===== src/rtl/dcache_ecc_rmw_ctrl_if.sv =====
// Bundle of request/response handshakes, data-array port, ECC codec port and
// the error counter for the ECC read-modify-write sequencer.
// slave  : the sequencer side.
// master : the MSHR/store pipeline, SRAM and codec side.
interface dcache_ecc_rmw_ctrl_if #(
    parameter int ADDR_W = 8,
    parameter int DATA_W = 128
);
    // request channel
    logic                  req_valid;
    logic                  req_ready;
    logic                  req_write;
    logic [ADDR_W-1:0]     req_addr;
    logic [DATA_W-1:0]     req_data;
    logic [DATA_W/8-1:0]   req_mask;
    // response channel
    logic                  resp_valid;
    logic                  resp_ready;
    logic [DATA_W-1:0]     resp_data;
    logic                  resp_corr;
    // data array port
    logic                  arr_en;
    logic                  arr_we;
    logic [ADDR_W-1:0]     arr_addr;
    logic [DATA_W-1:0]     arr_wdata;
    logic [DATA_W-1:0]     arr_rdata;
    // combinational encode/decode datapath
    logic [DATA_W-1:0]     enc_in;
    logic [DATA_W-1:0]     enc_out;
    logic [DATA_W-1:0]     dec_in;
    logic [DATA_W-1:0]     dec_data;
    logic                  dec_correctable;
    // status
    logic [15:0]           corr_count;

    modport slave (
        input  req_valid, req_write, req_addr, req_data, req_mask,
        output req_ready,
        output resp_valid, resp_data, resp_corr,
        input  resp_ready,
        output arr_en, arr_we, arr_addr, arr_wdata,
        input  arr_rdata,
        output enc_in, dec_in,
        input  enc_out, dec_data, dec_correctable,
        output corr_count
    );

    modport master (
        output req_valid, req_write, req_addr, req_data, req_mask,
        input  req_ready,
        input  resp_valid, resp_data, resp_corr,
        output resp_ready,
        input  arr_en, arr_we, arr_addr, arr_wdata,
        output arr_rdata,
        input  enc_in, dec_in,
        output enc_out, dec_data, dec_correctable,
        input  corr_count
    );
endinterface


===== src/rtl/dcache_ecc_rmw_ctrl.sv =====
// ECC read-modify-write sequencer for the 128-bit data-cache data array.
// Handles one request at a time: reads (decode + correct), full writes
// (encode + write), byte-masked writes (read, merge, encode, write back).
// Optional feature macro ECC_SCRUB_EN: when defined, a read that hits a
// correctable error rewrites the corrected row before responding.
module dcache_ecc_rmw_ctrl #(
    parameter int ADDR_W = 8,
    parameter int DATA_W = 128
) (
    input  logic clk,
    input  logic reset_n,
    dcache_ecc_rmw_ctrl_if.slave bus
);

    localparam int MASK_W = DATA_W / 8;

`ifdef ECC_SCRUB_EN
    localparam bit SCRUB_EN = 1'b1;
`else
    localparam bit SCRUB_EN = 1'b0;
`endif

    typedef enum logic [2:0] {
        S_IDLE,
        S_RD,
        S_CHK,
        S_WB,
        S_WR,
        S_RESP
    } state_t;

    state_t              r_state;
    state_t              w_next;

    // latched request
    logic                r_write;
    logic [ADDR_W-1:0]   r_addr;
    logic [DATA_W-1:0]   r_data;
    logic [MASK_W-1:0]   r_mask;

    // write-back payload, response and status
    logic [DATA_W-1:0]   r_wb_data;
    logic [DATA_W-1:0]   r_resp_data;
    logic                r_resp_corr;
    logic [15:0]         r_corr_count;

    logic                w_accept;
    logic                w_full;
    logic                w_zero;
    logic [DATA_W-1:0]   w_merge;

    assign w_accept = bus.req_valid && (r_state == S_IDLE);
    assign w_full   = &bus.req_mask;
    assign w_zero   = ~|bus.req_mask;

    // Byte merge of new write data over the corrected old row.
    always_comb begin
        // NOTE: every output of a combinational block gets a default first so no latch is inferred.
        w_merge = bus.dec_data;
        for (int i = 0; i < MASK_W; i++) begin
            if (r_mask[i]) begin
                w_merge[8*i +: 8] = r_data[8*i +: 8];
            end
        end
    end

    // State register; reset returns to IDLE asynchronously, killing any array access.
    always_ff @(posedge clk or negedge reset_n) begin
        if (!reset_n) begin
            r_state <= S_IDLE;
        end else begin
            // NOTE: sequential state uses non-blocking assignment so all flops update together.
            r_state <= w_next;
        end
    end

    // Next-state selection.
    always_comb begin
        w_next = r_state;
        unique case (r_state)
            S_IDLE: begin
                if (bus.req_valid) begin
                    if (!bus.req_write)  w_next = S_RD;
                    else if (w_full)     w_next = S_WR;
                    else if (w_zero)     w_next = S_RESP;
                    else                 w_next = S_RD;
                end
            end
            S_RD:   w_next = S_CHK;
            S_CHK: begin
                if (r_write)                               w_next = S_WB;
                else if (bus.dec_correctable && SCRUB_EN)  w_next = S_WB;
                else                                       w_next = S_RESP;
            end
            S_WB:   w_next = S_RESP;
            S_WR:   w_next = S_RESP;
            S_RESP: begin
                if (bus.resp_ready) w_next = S_IDLE;
            end
            default: w_next = S_IDLE;
        endcase
    end

    // Outputs decoded from the current state; array port is quiet outside RD/WR/WB.
    always_comb begin
        bus.req_ready  = (r_state == S_IDLE);
        bus.resp_valid = (r_state == S_RESP);
        bus.arr_en     = 1'b0;
        bus.arr_we     = 1'b0;
        bus.arr_addr   = '0;
        bus.arr_wdata  = '0;
        bus.enc_in     = '0;
        unique case (r_state)
            S_RD: begin
                bus.arr_en   = 1'b1;
                bus.arr_addr = r_addr;
            end
            S_WR: begin
                bus.arr_en    = 1'b1;
                bus.arr_we    = 1'b1;
                bus.arr_addr  = r_addr;
                bus.enc_in    = r_data;
                bus.arr_wdata = bus.enc_out;
            end
            S_WB: begin
                bus.arr_en    = 1'b1;
                bus.arr_we    = 1'b1;
                bus.arr_addr  = r_addr;
                bus.enc_in    = r_wb_data;
                bus.arr_wdata = bus.enc_out;
            end
            default: ;
        endcase
    end

    assign bus.dec_in     = bus.arr_rdata;
    assign bus.resp_data  = r_resp_data;
    assign bus.resp_corr  = r_resp_corr;
    assign bus.corr_count = r_corr_count;

    // Request latch, decode capture in CHK and the saturating error counter.
    always_ff @(posedge clk or negedge reset_n) begin
        if (!reset_n) begin
            r_write      <= 1'b0;
            r_addr       <= '0;
            r_data       <= '0;
            r_mask       <= '0;
            r_wb_data    <= '0;
            r_resp_data  <= '0;
            r_resp_corr  <= 1'b0;
            r_corr_count <= '0;
        end else begin
            if (w_accept) begin
                r_write     <= bus.req_write;
                r_addr      <= bus.req_addr;
                r_data      <= bus.req_data;
                r_mask      <= bus.req_mask;
                r_resp_data <= '0;
                r_resp_corr <= 1'b0;
            end
            if (r_state == S_CHK) begin
                // partial writes push back the merge; scrub reads push back the corrected row
                r_wb_data <= r_write ? w_merge : bus.dec_data;
                if (!r_write) begin
                    r_resp_data <= bus.dec_data;
                    r_resp_corr <= bus.dec_correctable;
                end
                if (bus.dec_correctable && (r_corr_count != 16'hFFFF)) begin
                    r_corr_count <= r_corr_count + 16'd1;
                end
            end
        end
    end

endmodule


===== src/flat_wrapper.sv =====
// flat-port wrapper written by rule: the top's interface ports become plain ports
module dcache_ecc_rmw_ctrl_flat 
#(
    parameter int ADDR_W = 8,
    parameter int DATA_W = 128
)
  (clk, reset_n, bus_req_valid, bus_req_write, bus_req_addr, bus_req_data, bus_req_mask, bus_req_ready, bus_resp_valid, bus_resp_data, bus_resp_corr, bus_resp_ready, bus_arr_en, bus_arr_we, bus_arr_addr, bus_arr_wdata, bus_arr_rdata, bus_enc_in, bus_dec_in, bus_enc_out, bus_dec_data, bus_dec_correctable, bus_corr_count);
  dcache_ecc_rmw_ctrl_if #(.ADDR_W(ADDR_W), .DATA_W(DATA_W)) bus_i ();
  input  logic clk;
  input  logic reset_n;
  input wire logic [$bits(bus_i.req_valid)-1:0] bus_req_valid;
  input wire logic [$bits(bus_i.req_write)-1:0] bus_req_write;
  input wire logic [$bits(bus_i.req_addr)-1:0] bus_req_addr;
  input wire logic [$bits(bus_i.req_data)-1:0] bus_req_data;
  input wire logic [$bits(bus_i.req_mask)-1:0] bus_req_mask;
  output wire logic [$bits(bus_i.req_ready)-1:0] bus_req_ready;
  output wire logic [$bits(bus_i.resp_valid)-1:0] bus_resp_valid;
  output wire logic [$bits(bus_i.resp_data)-1:0] bus_resp_data;
  output wire logic [$bits(bus_i.resp_corr)-1:0] bus_resp_corr;
  input wire logic [$bits(bus_i.resp_ready)-1:0] bus_resp_ready;
  output wire logic [$bits(bus_i.arr_en)-1:0] bus_arr_en;
  output wire logic [$bits(bus_i.arr_we)-1:0] bus_arr_we;
  output wire logic [$bits(bus_i.arr_addr)-1:0] bus_arr_addr;
  output wire logic [$bits(bus_i.arr_wdata)-1:0] bus_arr_wdata;
  input wire logic [$bits(bus_i.arr_rdata)-1:0] bus_arr_rdata;
  output wire logic [$bits(bus_i.enc_in)-1:0] bus_enc_in;
  output wire logic [$bits(bus_i.dec_in)-1:0] bus_dec_in;
  input wire logic [$bits(bus_i.enc_out)-1:0] bus_enc_out;
  input wire logic [$bits(bus_i.dec_data)-1:0] bus_dec_data;
  input wire logic [$bits(bus_i.dec_correctable)-1:0] bus_dec_correctable;
  output wire logic [$bits(bus_i.corr_count)-1:0] bus_corr_count;
  assign bus_i.req_valid = bus_req_valid;
  assign bus_i.req_write = bus_req_write;
  assign bus_i.req_addr = bus_req_addr;
  assign bus_i.req_data = bus_req_data;
  assign bus_i.req_mask = bus_req_mask;
  assign bus_req_ready = bus_i.req_ready;
  assign bus_resp_valid = bus_i.resp_valid;
  assign bus_resp_data = bus_i.resp_data;
  assign bus_resp_corr = bus_i.resp_corr;
  assign bus_i.resp_ready = bus_resp_ready;
  assign bus_arr_en = bus_i.arr_en;
  assign bus_arr_we = bus_i.arr_we;
  assign bus_arr_addr = bus_i.arr_addr;
  assign bus_arr_wdata = bus_i.arr_wdata;
  assign bus_i.arr_rdata = bus_arr_rdata;
  assign bus_enc_in = bus_i.enc_in;
  assign bus_dec_in = bus_i.dec_in;
  assign bus_i.enc_out = bus_enc_out;
  assign bus_i.dec_data = bus_dec_data;
  assign bus_i.dec_correctable = bus_dec_correctable;
  assign bus_corr_count = bus_i.corr_count;
  dcache_ecc_rmw_ctrl #(.ADDR_W(ADDR_W), .DATA_W(DATA_W)) u_core (.clk(clk), .reset_n(reset_n), .bus(bus_i));
endmodule

===== config.mk =====
export PLATFORM = asap7
export DESIGN_NAME = dcache_ecc_rmw_ctrl_flat
export DESIGN_NICKNAME = d
export VERILOG_FILES = /design/src/rtl/dcache_ecc_rmw_ctrl_if.sv /design/src/rtl/dcache_ecc_rmw_ctrl.sv /design/src/flat_wrapper.sv
export SDC_FILE = /design/constraint.sdc
export NUM_CORES = 1
export LEC_CHECK = 0
export BUFFER_PORTS_ARGS = -buffer_cell BUFx2_ASAP7_75t_R
export CORE_AREA = 1.2 1.2 35.5 35.7
export CORNER = BC
export CTS_CLUSTER_DIAMETER = 15
export DETAILED_ROUTE_END_ITERATION = 8
export DIE_AREA = 0 0 36.7 36.9
export RECOVER_POWER = 100
export SETUP_SLACK_MARGIN = 15.0
export SYNTH_ARGS = -nofsm -noshare
export SYNTH_HDL_FRONTEND = slang
export SYNTH_SLANG_ARGS = --single-unit

===== constraint.sdc =====
# times in ps, capacitances in fF
create_clock -name clk -period 320 [get_ports clk]
set_clock_uncertainty 15 [all_clocks]
set_input_delay 32 -clock clk [delete_from_list [all_inputs] [get_ports clk]]
set_output_delay 32 -clock clk [all_outputs]
set_load 10 [all_outputs]

# Yosys cells after proc, flatten, opt, wreduce, memory -nomap -nowiden
# Cells that the tools add are included.
[totals]
ff_bits = 429
in_bits = 542
[op_classes]
mux = 35
n_eq_ne = 8
reduce_logical = 9
n_addsub = 1
[op_table]
columns = ["cell", "count"]
rows = [
  ["128-bit 2-to-1 mux", 5],
  ["128-bit case mux with 2 select lines", 1],
  ["8-bit 2-to-1 mux", 17],
  ["3-bit 2-to-1 mux", 6],
  ["16-bit by 1-bit adder with 16-bit output, second input constant", 1],
  ["16-bit != test, second input constant", 1],
  ["16-bit AND reduction", 1],
  ["16-bit OR reduction", 1],
  ["3-bit case mux with 5 select lines", 1],
  ["3-bit by 2-bit equality test with 1-bit output, second input constant", 2],
  ["3-bit equality test, second input constant", 2],
  ["1-bit 2-to-1 mux", 5],
  ["2-bit AND reduction", 2],
  ["3-bit by 1-bit equality test with 1-bit output, second input constant", 1],
  ["3-bit zero test", 1],
  ["3-bit OR reduction", 1],
  ["1-bit logical AND", 2],
  ["2-bit by 1-bit != test with 1-bit output, second input constant", 1],
  ["2-bit != test, second input constant", 1],
  ["2-bit OR reduction", 1],
]

# Logic depth before layout (Yosys ltp)
# Gate-level depths: netlist (run 1).
[logic_depth]
depth_word = 6
mapped_depth = 10
depth_no_buf = 6

# Worst setup path before layout (run 1)
# No wires, ideal clock.
[synth_path]
kind = "reg2out"
startpoint = "register u_core.r_state[2]"
endpoint = "output port bus_enc_in[107]"
arrival_ps = 218.9
stages_incl_launch_ff = 7
required_ps = 273.0
slack_ps = 54.1
cell_sequence = "DFFASRHQNx1 > INVx1 > OR3x1 > BUFx2 > BUFx2 > BUFx2 > OAI22x1"
[synth_between]
elab_chain_len = 2
word_cells_on_any_way = 3
cone_classes = "eq/ne (2); mux (1)"
[synth_rtl]
columns = ["item", "line", "source"]
rows = [
  ["start: declaration", "dcache_ecc_rmw_ctrl.sv:32", "state_t r_state;"],
  ["start signal: assignment", "dcache_ecc_rmw_ctrl.sv:73", "r_state <= w_next;"],
  ["3-bit by 2-bit equality test with 1-bit output or 3-bit equality test (tied branches)", "dcache_ecc_rmw_ctrl.sv:113", "unique case (r_state)"],
  ["128-bit case mux with 2 select lines (*)", "dcache_ecc_rmw_ctrl.sv:113", ""],
  ["end: declaration", "flat_wrapper.sv:26", "output wire logic [$bits(bus_i.enc_in)-1:0] bus_enc_in;"],
]
# Mark *: on every way between the ends. The rest lies on a longest branch, timed or not.

# Worst setup path in the final report (run 1)
[layout_path]
startpoint = "register u_core.r_state[1]"
endpoint = "output port bus_arr_wdata[2]"
[layout_between]
elab_chain_len = 3
word_cells_on_any_way = 4
cone_classes = "eq/ne (2); mux (1); reduce/logical (1)"
[layout_rtl]
columns = ["item", "line", "source"]
rows = [
  ["3-bit equality test or 3-bit by 2-bit equality test with 1-bit output (tied branches)", "dcache_ecc_rmw_ctrl.sv:113", ""],
  ["2-bit OR reduction (no line) (*)", "--", ""],
  ["128-bit 2-to-1 mux (*)", "dcache_ecc_rmw_ctrl.sv:113", ""],
  ["end: declaration", "flat_wrapper.sv:24", "output wire logic [$bits(bus_i.arr_wdata)-1:0] bus_arr_wdata;"],
]
# Marked as above.

==> out/results.txt, run 1 <==
Switch Pwr -> 0.007688 W
Io pins -> 1083
Drt pass-1 iters -> 4
Max-Cap Viols -> 0
Setup violators final -> 266
Syn_area_per_cell -> 0.1528 sq um
Number of sinks on the clock net -> 429
Distinct cells, synth -> 33
Largest net degree at the start of global routing -> 94
Status -> complete, but fails checks
Crit path DAT -> 291 ps
CP Cell Sequence -> BUFx3, OR3x4, NAND2x2, BUFx6f, BUFx6f, BUFx12f, AND2x4, BUFx12f
Peak supply drop -> 7973 uV
Vias in the first global route -> 26650
Worst Tran Pin Value -> 353.4 ps
Minimum clock period -> 338.4 ps
Clk pin slew, worst setup/hold paths -> 15 ps
Worst hold slack -> 1.723 ps
Drt wl/cell -> 2.762 um
Switching Fraction -> 46.86%
Hpwl dp -> 8.489 mm
Crit share post-route -> 105.7%
Iteration-0 DRC Markers -> 899
Crit. End Element -> output port
Share of cells above drive strength 1 -> 58.70%
Fmax -> 2955 MHz
PwrDens -> 30530 nW/um^2
Power Internal -> 0.008718 W
Syn Inst Count -> 2066
Yosys warns -> 1
Slowest CP cell -> DFFASRHQNx1
Nets@finish -> 5064
DRC -> 0
Sequential power share -> 26.0%
P_leak -> 309.8 nW
Initial core utilization -> 26.90%
CP Max Fanout -> 7
First-pass GRT wire length -> 17.18 mm
Area Overhead vs Synth -> 70.16%
Place WS -> 33.43 ps
CP Class -> reg -> out
Gate power share -> 63.5%
Worst path max stage delay -> 48 ps
Port Buf Inserts -> 826
Final hold violations -> 0
Failing checks -> max-slew violations, negative setup slack
# diodes -> 0
Layout Utilization -> 45.77%
Synth Register Bits -> 429
Routed vias/inst -> 6.848
Fin. max-slew vios -> 50
H-Tree Level Count -> 1
Slew headroom -> -10.43%
Placer congestion estimate -> 0.6023
Clock Tree Buf Depth -> 3
Total grt overflow -> 0
DIE WIDTH -> 36.70 um
Synthesized area -> 315.8 sq um
Die height -> 36.90 um
Seq/Total Area, Yosys -> 51.50%
Total CTS buffers -> 27
CTS tree -> built
Dominant synthesized flop cell -> DFFASRHQNx1
Setup TNS Final -> -2436 ps
RSZ-0062 raised after global routing -> yes
Final WS setup -> -18.39 ps
Core Area -> 1174 sq um
Clock share of power -> 10.4%
Hold/Removal Path Class -> in -> reg
Site row count -> 127
Startpoint Class -> register
Clock Latency Late Sink -> 82 ps
All-layer global routing usage -> 10.30%
WL final -> 13.42 mm
Die area -> 1354 sq um
Worst path required time -> 273 ps
Vias -> 33279
Post-route antenna net violation count -> 0
Ys async rst share -> 100.0%
Clock root buffer -> BUFx8
## final cells by class
class                   count  area (sq um)
fillers                  4882         636.6
repair buffers           2309         200.6
flip-flops and latches    429         162.6
multi-input cells        1175         127.8
tie cells                 429         18.76
clock buffers              39         9.725
well taps                 318         9.273
inverters                 151         6.648
clock inverters            10         1.939
## cell families (layout without fill, tap and decap cells)
group	after synthesis	after routing	synth area share [%]
XOR/XNOR	11	11	0.5679
AND/OR/NAND/NOR	478	480	13.44
AO/OA/AOI/OAI	684	684	25.00
buffers and inverters	463	2509	9.474
other	1	429	0.01385
flip-flops	429	429	51.50
## cell usage after synthesis (all sizes together) (18+ instances only)
library cell  count  area, sq um
OA211           129        15.05
NAND2           131        11.52
AO21            156        13.65
OR2              18        1.662
AND2            134        11.72
OAI22           128        18.66
NOR2            165        14.43
AOI21           131        15.28
DFFASRHQN       429        162.6
AO32            129        15.05
INV             151        6.648
BUF             312        23.27
## registers in the layout (all words and copies together) (netlist names)
register and count:
u_core.r_addr 8, u_core.r_data 128, u_core.r_write 1, u_core.r_state 3, u_core.bus.resp_data 128, u_core.r_mask 16
u_core.bus.resp_corr 1, u_core.bus.corr_count 16, u_core.r_wb_data 128
## per-stage QoR
stage | power [W] | instances | cell area [sq um]
2_1_floorplan | 0.01051 | 2494 | 334.5
3_5_place_dp | 0.01201 | 3390 | 388.1
3_3_place_gp | 0.01199 | 3390 | 388.1
5_1_grt | 0.01679 | 4860 | 537.3
4_1_cts | 0.01585 | 4193 | 484.9
6_report | 0.01641 | 4860 | 537.3
## per-layer routing
metal,global-route usage [%],routed length (um)
M5,3.586,746
M4,4.210,1964
M6,0.8458,101
M3,20.02,6405
M7,0.05332,8
M2,22.30,4196
## worst paths after layout
| check | from | slack [ps] | to | cells past startpoint |
|---|---|---|---|---|
| max | u_core.r_state[1] | -18 | bus_arr_wdata[2] | 8 |
| min | bus_req_data[32] | 2 | u_core.r_data[32] | 6 |
| max reg2reg | u_core.r_state[2] | -10 | u_core.bus.resp_data[107] | 10 |
| min reg2reg | u_core.r_wb_data[61] | 26 | u_core.r_wb_data[61] | 1 |
| max in group asynchronous | reset_n | 108 | u_core.r_wb_data[36] | 7 |
| min in group asynchronous | reset_n | 22 | u_core.r_mask[7] | 6 |
## worst max-delay path, delay by kind of cell, from the launching register on
family / cells / cell delay [ps]
DFF: 1 / 48
and+or+nand+nor: 3 / 75
buffers and inverters: 5 / 81
## cells in the final DEF (no fill, tap or decap), types with 4 or more instances in the layout
cell type and instances:
OR4x1 11, BUFx6f 193, BUFx3 55, NOR2x1 163, AND2x2 66, INVx1 149
OAI21x1 4, BUFx16f 28, TIEHIx1 429, AO21x1 156, BUFx4f 46, OR2x2 16
INVx3 4, NAND2x1 129, NAND2x2 4, OAI22x1 128, BUFx8 8, AOI21x1 131
XNOR2x2 9, OR3x1 4, BUFx2 1941, DFFASRHQNx1 429, OA21x2 5, OA211x2 129
AO32x1 129, AND2x4 67, BUFx12f 72
## repair_timing
item,4_1_cts,5_1_grt
hold endpoints to repair,518,422
endpoints found under the setup margin,266,459
gates cloned,19,3
hold buffers,700,656
pin swaps,92,8
setup buffers,35,8
## power by group through the flow
stage          Sequential (W)  Clock [W]  Combinational, W
2_1_floorplan         0.00418          0           0.00633
3_3_place_gp          0.00430          0           0.00769
3_5_place_dp          0.00430          0           0.00772
4_1_cts               0.00425    0.00173           0.00987
5_1_grt               0.00432    0.00179            0.0107
6_report              0.00427    0.00171            0.0104
Note: power is estimated with default switching activity, not from simulation.
==> run 2, diff against run 1 <==
==> constraint.sdc (replaced) <==
# times in ps, capacitances in fF
create_clock -name clk -period 320 [get_ports clk]
set_clock_uncertainty 15 [all_clocks]
set_input_delay 48 -clock clk [delete_from_list [all_inputs] [get_ports clk]]
set_output_delay 48 -clock clk [all_outputs]
set_load 10 [all_outputs]
==> out/results.txt, run 2 (synthesized netlist as in run 1, its figures left out) <==
Power Internal -> 0.008175 W (was 0.008718 W)
Area Overhead vs Synth -> 55.89% (was 70.16%)
CTS tree -> built (unchanged)
Clk pin slew, worst setup/hold paths -> 15 ps (about the same)
First-pass GRT wire length -> 16.52 mm (was 17.18 mm)
Slew headroom -> 6.106% (was -10.43%)
Port Buf Inserts -> 826 (unchanged)
Placer congestion estimate -> 0.6080 (was 0.6023)
Worst path required time -> 257 ps (was 273 ps)
Fmax -> 2883 MHz (was 2955 MHz)
Die height -> 36.90 um (unchanged)
Vias -> 30393 (was 33279)
CP Max Fanout -> 5 (was 7)
Worst Tran Pin Value -> 300.5 ps (was 353.4 ps)
Largest net degree at the start of global routing -> 78 (was 94)
Nets@finish -> 4625 (was 5064)
Worst r2r src -> u_core.r_state[2] (unchanged)
WL final -> 12.13 mm (was 13.42 mm)
Peak supply drop -> 7235 uV (was 7973 uV)
Status -> complete, but fails checks (unchanged)
Max-Cap Viols -> 0 (unchanged)
Minimum clock period -> 346.9 ps (was 338.4 ps)
Crit path DAT -> 284 ps (was 291 ps)
Core Area -> 1174 sq um (unchanged)
Hold Path Depth -> 5 (was 6)
DRC -> 0 (unchanged)
Initial core utilization -> 26.90% (unchanged)
CP Class -> reg -> out (unchanged)
Number of sinks on the clock net -> 429 (unchanged)
H-Tree Level Count -> 1 (unchanged)
Routed vias/inst -> 6.879 (was 6.848)
Routed wl M4 -> 1.696 mm (was 1.964 mm)
Post-route antenna net violation count -> 0 (unchanged)
Clock Latency Late Sink -> 80 ps (was 82 ps)
Sequential power share -> 27.3% (was 26.0%)
CP Cell Sequence -> BUFx3, INVx2, OR3x4, NAND2x2, BUFx6f, BUFx6f, BUFx12f, AND2x4, BUFx12f (was BUFx3, OR3x4, NAND2x2, BUFx6f, BUFx6f, BUFx12f, AND2x4, BUFx12f)
Fin. max-slew vios -> 0 (was 50)
Worst Min Path Start -> bus_req_data[103] (was bus_req_data[32])
Slowest CP cell -> DFFASRHQNx1 (unchanged)
Startpoint Class -> register (unchanged)
R2r setup slk -> -5 ps (was -10 ps)
Clock share of power -> 10.7% (was 10.4%)
Io pins -> 1083 (unchanged)
Total grt overflow -> 0 (unchanged)
Worst hold slack -> 2.977 ps (was 1.723 ps)
Setup TNS Final -> -4893 ps (was -2436 ps)
Worst path max stage delay -> 43 ps (was 48 ps)
M2 Routed Length -> 4.003 mm (was 4.196 mm)
Vias in the first global route -> 26142 (was 26650)
P_leak -> 271.3 nW (was 309.8 nW)
DIE WIDTH -> 36.70 um (unchanged)
Crit share post-route -> 108.4% (was 105.7%)
Total CTS buffers -> 26 (was 27)
RSZ-0062 raised after global routing -> yes (unchanged)
Clock Tree Buf Depth -> 3 (unchanged)
PwrDens -> 31620 nW/um^2 (was 30530 nW/um^2)
All-layer global routing usage -> 9.890% (was 10.30%)
Drt wl/cell -> 2.745 um (was 2.762 um)
Commonest non-fill, non-tap cell in the layout -> BUFx2 (unchanged)
Hold/Removal Path Class -> in -> reg (unchanged)
Failing checks -> negative setup slack (was max-slew violations, negative setup slack)
Hold Path Sink -> u_core.r_data[103] (was u_core.r_data[32])
Hpwl dp -> 8.574 mm (was 8.489 mm)
Clock root buffer -> BUFx8 (unchanged)
Share of cells above drive strength 1 -> 54.22% (was 58.70%)
Final hold violations -> 0 (unchanged)
Die area -> 1354 sq um (unchanged)
Site row count -> 127 (unchanged)
Switching Fraction -> 47.48% (was 46.86%)
Highest-count cells in the layout ignoring fill and taps -> 1535 x BUFx2, 429 x DFFASRHQNx1, 429 x TIEHIx1, 164 x NOR2x1, 156 x AO21x1 (was 1941 x BUFx2, 429 x DFFASRHQNx1, 429 x TIEHIx1, 193 x BUFx6f, 163 x NOR2x1)
Crit. End Element -> output port (unchanged)
Gate power share -> 62.0% (was 63.5%)
M3 wire len -> 5.703 mm (was 6.405 mm)
Switch Pwr -> 0.007390 W (was 0.007688 W)
Setup violators final -> 296 (was 266)
Final WS setup -> -26.87 ps (was -18.39 ps)
Drt pass-1 iters -> 5 (was 4)
# diodes -> 0 (unchanged)
R2R depth -> 10 (unchanged)
FF-to-FF End -> u_core.bus.resp_data[61] (was u_core.bus.resp_data[107])
Iteration-0 DRC Markers -> 614 (was 899)
-- run 2: layout make-up --
class                   count  area [sq um]
flip-flops and latches    429         162.6
tie cells                 429         18.76
well taps                 318         9.273
clock buffers              39         9.871
multi-input cells        1173         124.6
repair buffers           1873         159.1
fillers                  5274         681.7
inverters                 151         6.663
clock inverters             6         1.371
-- run 2: worst max path at each step --
stage                           start  slack, ps  cells past startpoint                 to
floorplan           u_core.r_state[2]         38                      6    bus_enc_in[107]
global placement    u_core.r_state[0]         34                      5     bus_enc_in[19]
detailed placement  u_core.r_state[0]         34                      5  bus_arr_wdata[52]
CTS                 u_core.r_state[2]        -28                      7      bus_enc_in[6]
global route        u_core.r_state[2]        -38                      8  bus_arr_wdata[84]
finish              u_core.r_state[2]        -27                      9  bus_arr_wdata[40]
-- run 2: routing by layer --
| layer | GRT usage (%) | vias up |
|---|---|---|
| M1 | - | 10604 |
| M2 | 21.43 | 16519 |
| M3 | 19.42 | 2558 |
| M4 | 4.087 | 584 |
| M5 | 3.163 | 120 |
| M6 | 0.8413 | 8 |
| M7 | 0 | - |
-- run 2: power groups by stage --
stage	clock network (W)	registers, W	logic, W
final	0.00166	0.00426	0.00965
after global routing	0.00173	0.00431	0.00994
after CTS	0.00168	0.00425	0.00904
after detailed placement	0	0.00429	0.00773
after global placement	0	0.00430	0.00770
after floorplan	0	0.00418	0.00633
-- run 2: critical path: cells and delay by family (launching register included) --
kind | cells | cell delay (ps)
flip-flops | 1 | 43
AND/OR/NAND/NOR | 3 | 69
buffers and inverters | 6 | 83
-- run 2: through the flow --
| step | instances | total power [W] | util, % | cell area [sq um] | worst slack (ps) |
|---|---|---|---|---|---|
| global placement | 3398 | 0.01200 | 33.12 | 388.8 | 34.22 |
| floorplan | 2494 | 0.01051 | - | 334.5 | 38.09 |
| detailed placement | 3398 | 0.01203 | 33.12 | 388.8 | 33.84 |
| global route | 4418 | 0.01598 | 41.93 | 492.3 | -37.76 |
| CTS | 4157 | 0.01497 | 39.39 | 462.4 | -27.71 |
| finish | 4418 | 0.01556 | 41.93 | 492.3 | -26.87 |
-- run 2: repair_timing --
action                                  4_1_cts  5_1_grt
gates cloned                                  8        7
hold buffers                                694      241
endpoints found under the setup margin      266      417
endpoints found under the hold margin       493      181
setup buffers                                12       13
pin swaps                                     4       27
gates resized for setup                     395      310
==> run 3, diff against run 2 <==
--- a/config.mk
+++ b/config.mk
@@ -13,6 +13,7 @@
 export DIE_AREA = 0 0 36.7 36.9
 export RECOVER_POWER = 100
 export SETUP_SLACK_MARGIN = 15.0
+export SKIP_LAST_GASP = 1
 export SYNTH_ARGS = -nofsm -noshare
 export SYNTH_HDL_FRONTEND = slang
 export SYNTH_SLANG_ARGS = --single-unit
==> out/results.txt, run 3 (synthesized netlist as in run 1, its figures left out) <==
Status -> complete, but fails checks (unchanged)
Failing checks -> max-slew violations, negative setup slack (was negative setup slack)
Worst Path Buf+Inv -> 5 (was 6)
Total grt overflow -> 0 (unchanged)
Finished layout cell area -> 490.1 sq um (was 492.3 sq um)
Site row count -> 127 (unchanged)
Largest net degree at the start of global routing -> 78 (unchanged)
R2R depth -> 4 (was 10)
Fin. max-slew vios -> 17 (was 0)
Io pins -> 1083 (unchanged)
Hold Path Depth -> 4 (was 5)
Minimum clock period -> 344.7 ps (was 346.9 ps)
Crit share post-route -> 107.7% (was 108.4%)
Slew headroom -> -1.694% (was 6.106%)
Hold/Removal Path Class -> in -> reg (unchanged)
Worst path required time -> 257 ps (about the same)
Clock root buffer -> BUFx8 (unchanged)
Area Overhead vs Synth -> 55.20% (was 55.89%)
Commonest non-fill, non-tap cell in the layout -> BUFx2 (unchanged)
Nets@finish -> 4620 (was 4625)
H-Tree Level Count -> 1 (unchanged)
Critical path's top delay family -> buffers and inverters (unchanged)
Slowest CP cell -> DFFASRHQNx1 (unchanged)
All-layer global routing usage -> 9.877% (was 9.890%)
Total CTS buffers -> 26 (unchanged)
Crit path DAT -> 282 ps (was 284 ps)
Worst path most repeated cell -> BUFx6f
Vias -> 30410 (was 30393)
Die height -> 36.90 um (unchanged)
Die area -> 1354 sq um (unchanged)
CP Max Fanout -> 5 (unchanged)
Worst Tran Pin Value -> 325.4 ps (was 300.5 ps)
CP Cell Sequence -> BUFx3, OR3x4, NAND2x2, BUFx6f, BUFx6f, BUFx6f, AND2x4, BUFx6f (was BUFx3, INVx2, OR3x4, NAND2x2, BUFx6f, BUFx6f, BUFx12f, AND2x4, BUFx12f)
CP Class -> reg -> out (unchanged)
Max-Cap Viols -> 0 (unchanged)
Number of sinks on the clock net -> 429 (unchanged)
Worst r2r src -> u_core.r_write (was u_core.r_state[2])
Vias in the first global route -> 26092 (was 26142)
Drt pass-1 iters -> 4 (was 5)
Highest-count cells in the layout ignoring fill and taps -> 1533 x BUFx2, 429 x DFFASRHQNx1, 429 x TIEHIx1, 164 x NOR2x1, 156 x AO21x1 (was 1535 x BUFx2, 429 x DFFASRHQNx1, 429 x TIEHIx1, 164 x NOR2x1, 156 x AO21x1)
# diodes -> 0 (unchanged)
Clk pin slew, worst setup/hold paths -> 15 ps (about the same)
WL final -> 12.18 mm (was 12.13 mm)
DRC -> 0 (unchanged)
Final hold violations -> 0 (unchanged)
Fmax -> 2901 MHz (was 2883 MHz)
Setup violators final -> 354 (was 296)
Final WS setup -> -24.75 ps (was -26.87 ps)
Worst Min Path Start -> bus_req_valid (was bus_req_data[103])
Crit. End Element -> output port (unchanged)
FF-to-FF End -> u_core.r_wb_data[62] (was u_core.bus.resp_data[61])
DIE WIDTH -> 36.70 um (unchanged)
Hold Path Sink -> u_core.r_state[0] (was u_core.r_data[103])
Initial core utilization -> 26.90% (unchanged)
Worst path max stage delay -> 46 ps (was 43 ps)
CTS tree -> built (unchanged)
Placer congestion estimate -> 0.6080 (unchanged)
DP Area -> 388.8 sq um (unchanged)
RSZ-0062 raised after global routing -> yes (unchanged)
Clock Tree Buf Depth -> 3 (unchanged)
Iteration-0 DRC Markers -> 623 (was 614)
Clock Latency Late Sink -> 82 ps (was 80 ps)
Peak supply drop -> 7241 uV (was 7235 uV)
Post-route antenna net violation count -> 0 (unchanged)
CP Launch Point -> u_core.r_state[2] (unchanged)
Routed vias/inst -> 6.891 (was 6.879)
Layout Utilization -> 41.75% (was 41.93%)
R2r setup slk -> -13 ps (was -5 ps)
P_leak -> 267.8 nW (was 271.3 nW)
Hpwl dp -> 8.574 mm (unchanged)
Core Area -> 1174 sq um (unchanged)
First-pass GRT wire length -> 16.49 mm (was 16.52 mm)
Share of cells above drive strength 1 -> 54.16% (was 54.22%)
Startpoint Class -> register (unchanged)
Drt wl/cell -> 2.759 um (was 2.745 um)
Port Buf Inserts -> 826 (unchanged)
Fill cell count -> 5295 (was 5274)
PwrDens -> 31600 nW/um^2 (was 31620 nW/um^2)
run 3: worst register-to-register path: stages (launching register included):
cell and delay (ps):
DFFASRHQNx1 46, BUFx6f 23, OR2x2 164, OA211x2 55, AOI21x1 10
run 3: cell type report:
class,count,area (sq um),share of cell area (%)
multi-input combinational,1174,125.2,25.55
sequential,429,162.6,33.18
clock buffer,39,9.871,2.014
timing repair buffer,1867,156.3,31.90
clock inverter,6,1.371,0.2796
tap,318,9.273,1.892
inverter,151,6.663,1.360
tie,429,18.76,3.829
run 3: timing repair:
item	CTS	global route
setup buffers	12	8
gates cloned	8	8
gates resized for setup	255	412
setup endpoints to repair	266	417
endpoints found under the hold margin	493	181
pin swaps	4	5
hold buffers	694	240
run 3: worst max-delay path by stage:
stage / endpoint / slack (ps) / cells after the start
floorplan: bus_enc_in[107] / 38 / 6
global placement: bus_enc_in[19] / 34 / 5
detailed placement: bus_arr_wdata[52] / 34 / 5
CTS: bus_enc_in[38] / -30 / 6
global route: bus_arr_wdata[36] / -35 / 7
finish: bus_arr_wdata[47] / -25 / 8
run 3: stage by stage:
step,setup TNS [ps],power [W],hold WS (ps),cells,setup WS [ps]
after floorplan,0,0.01051,16.10,2494,38.09
after global placement,0,0.01200,25.71,3398,34.22
after detailed placement,0,0.01203,26.17,3398,33.84
after CTS,-5987,0.01480,-32.31,4157,-30.08
after global routing,-7817,0.01590,-0.04961,4413,-35.08
final,-4290,0.01549,2.772,4413,-24.75
run 3: layer usage:
layer / track usage (%) / routed length, um / vias up
M7: 0 / 0 / -
M6: 0.8413 / 100 / 8
M5: 3.122 / 624 / 126
M4: 4.087 / 1682 / 583
M3: 19.47 / 5740 / 2554
M2: 21.34 / 4029 / 16543
M1: - / - / 10596
run 3: where the power goes:
group	total (W)	switching [W]	leakage, nW	internal [W]
sequential	0.00426	0.000848	49.4	0.00341
clock	0.00166	0.000781	10.4	0.000880
combinational	0.00957	0.00575	208	0.00382
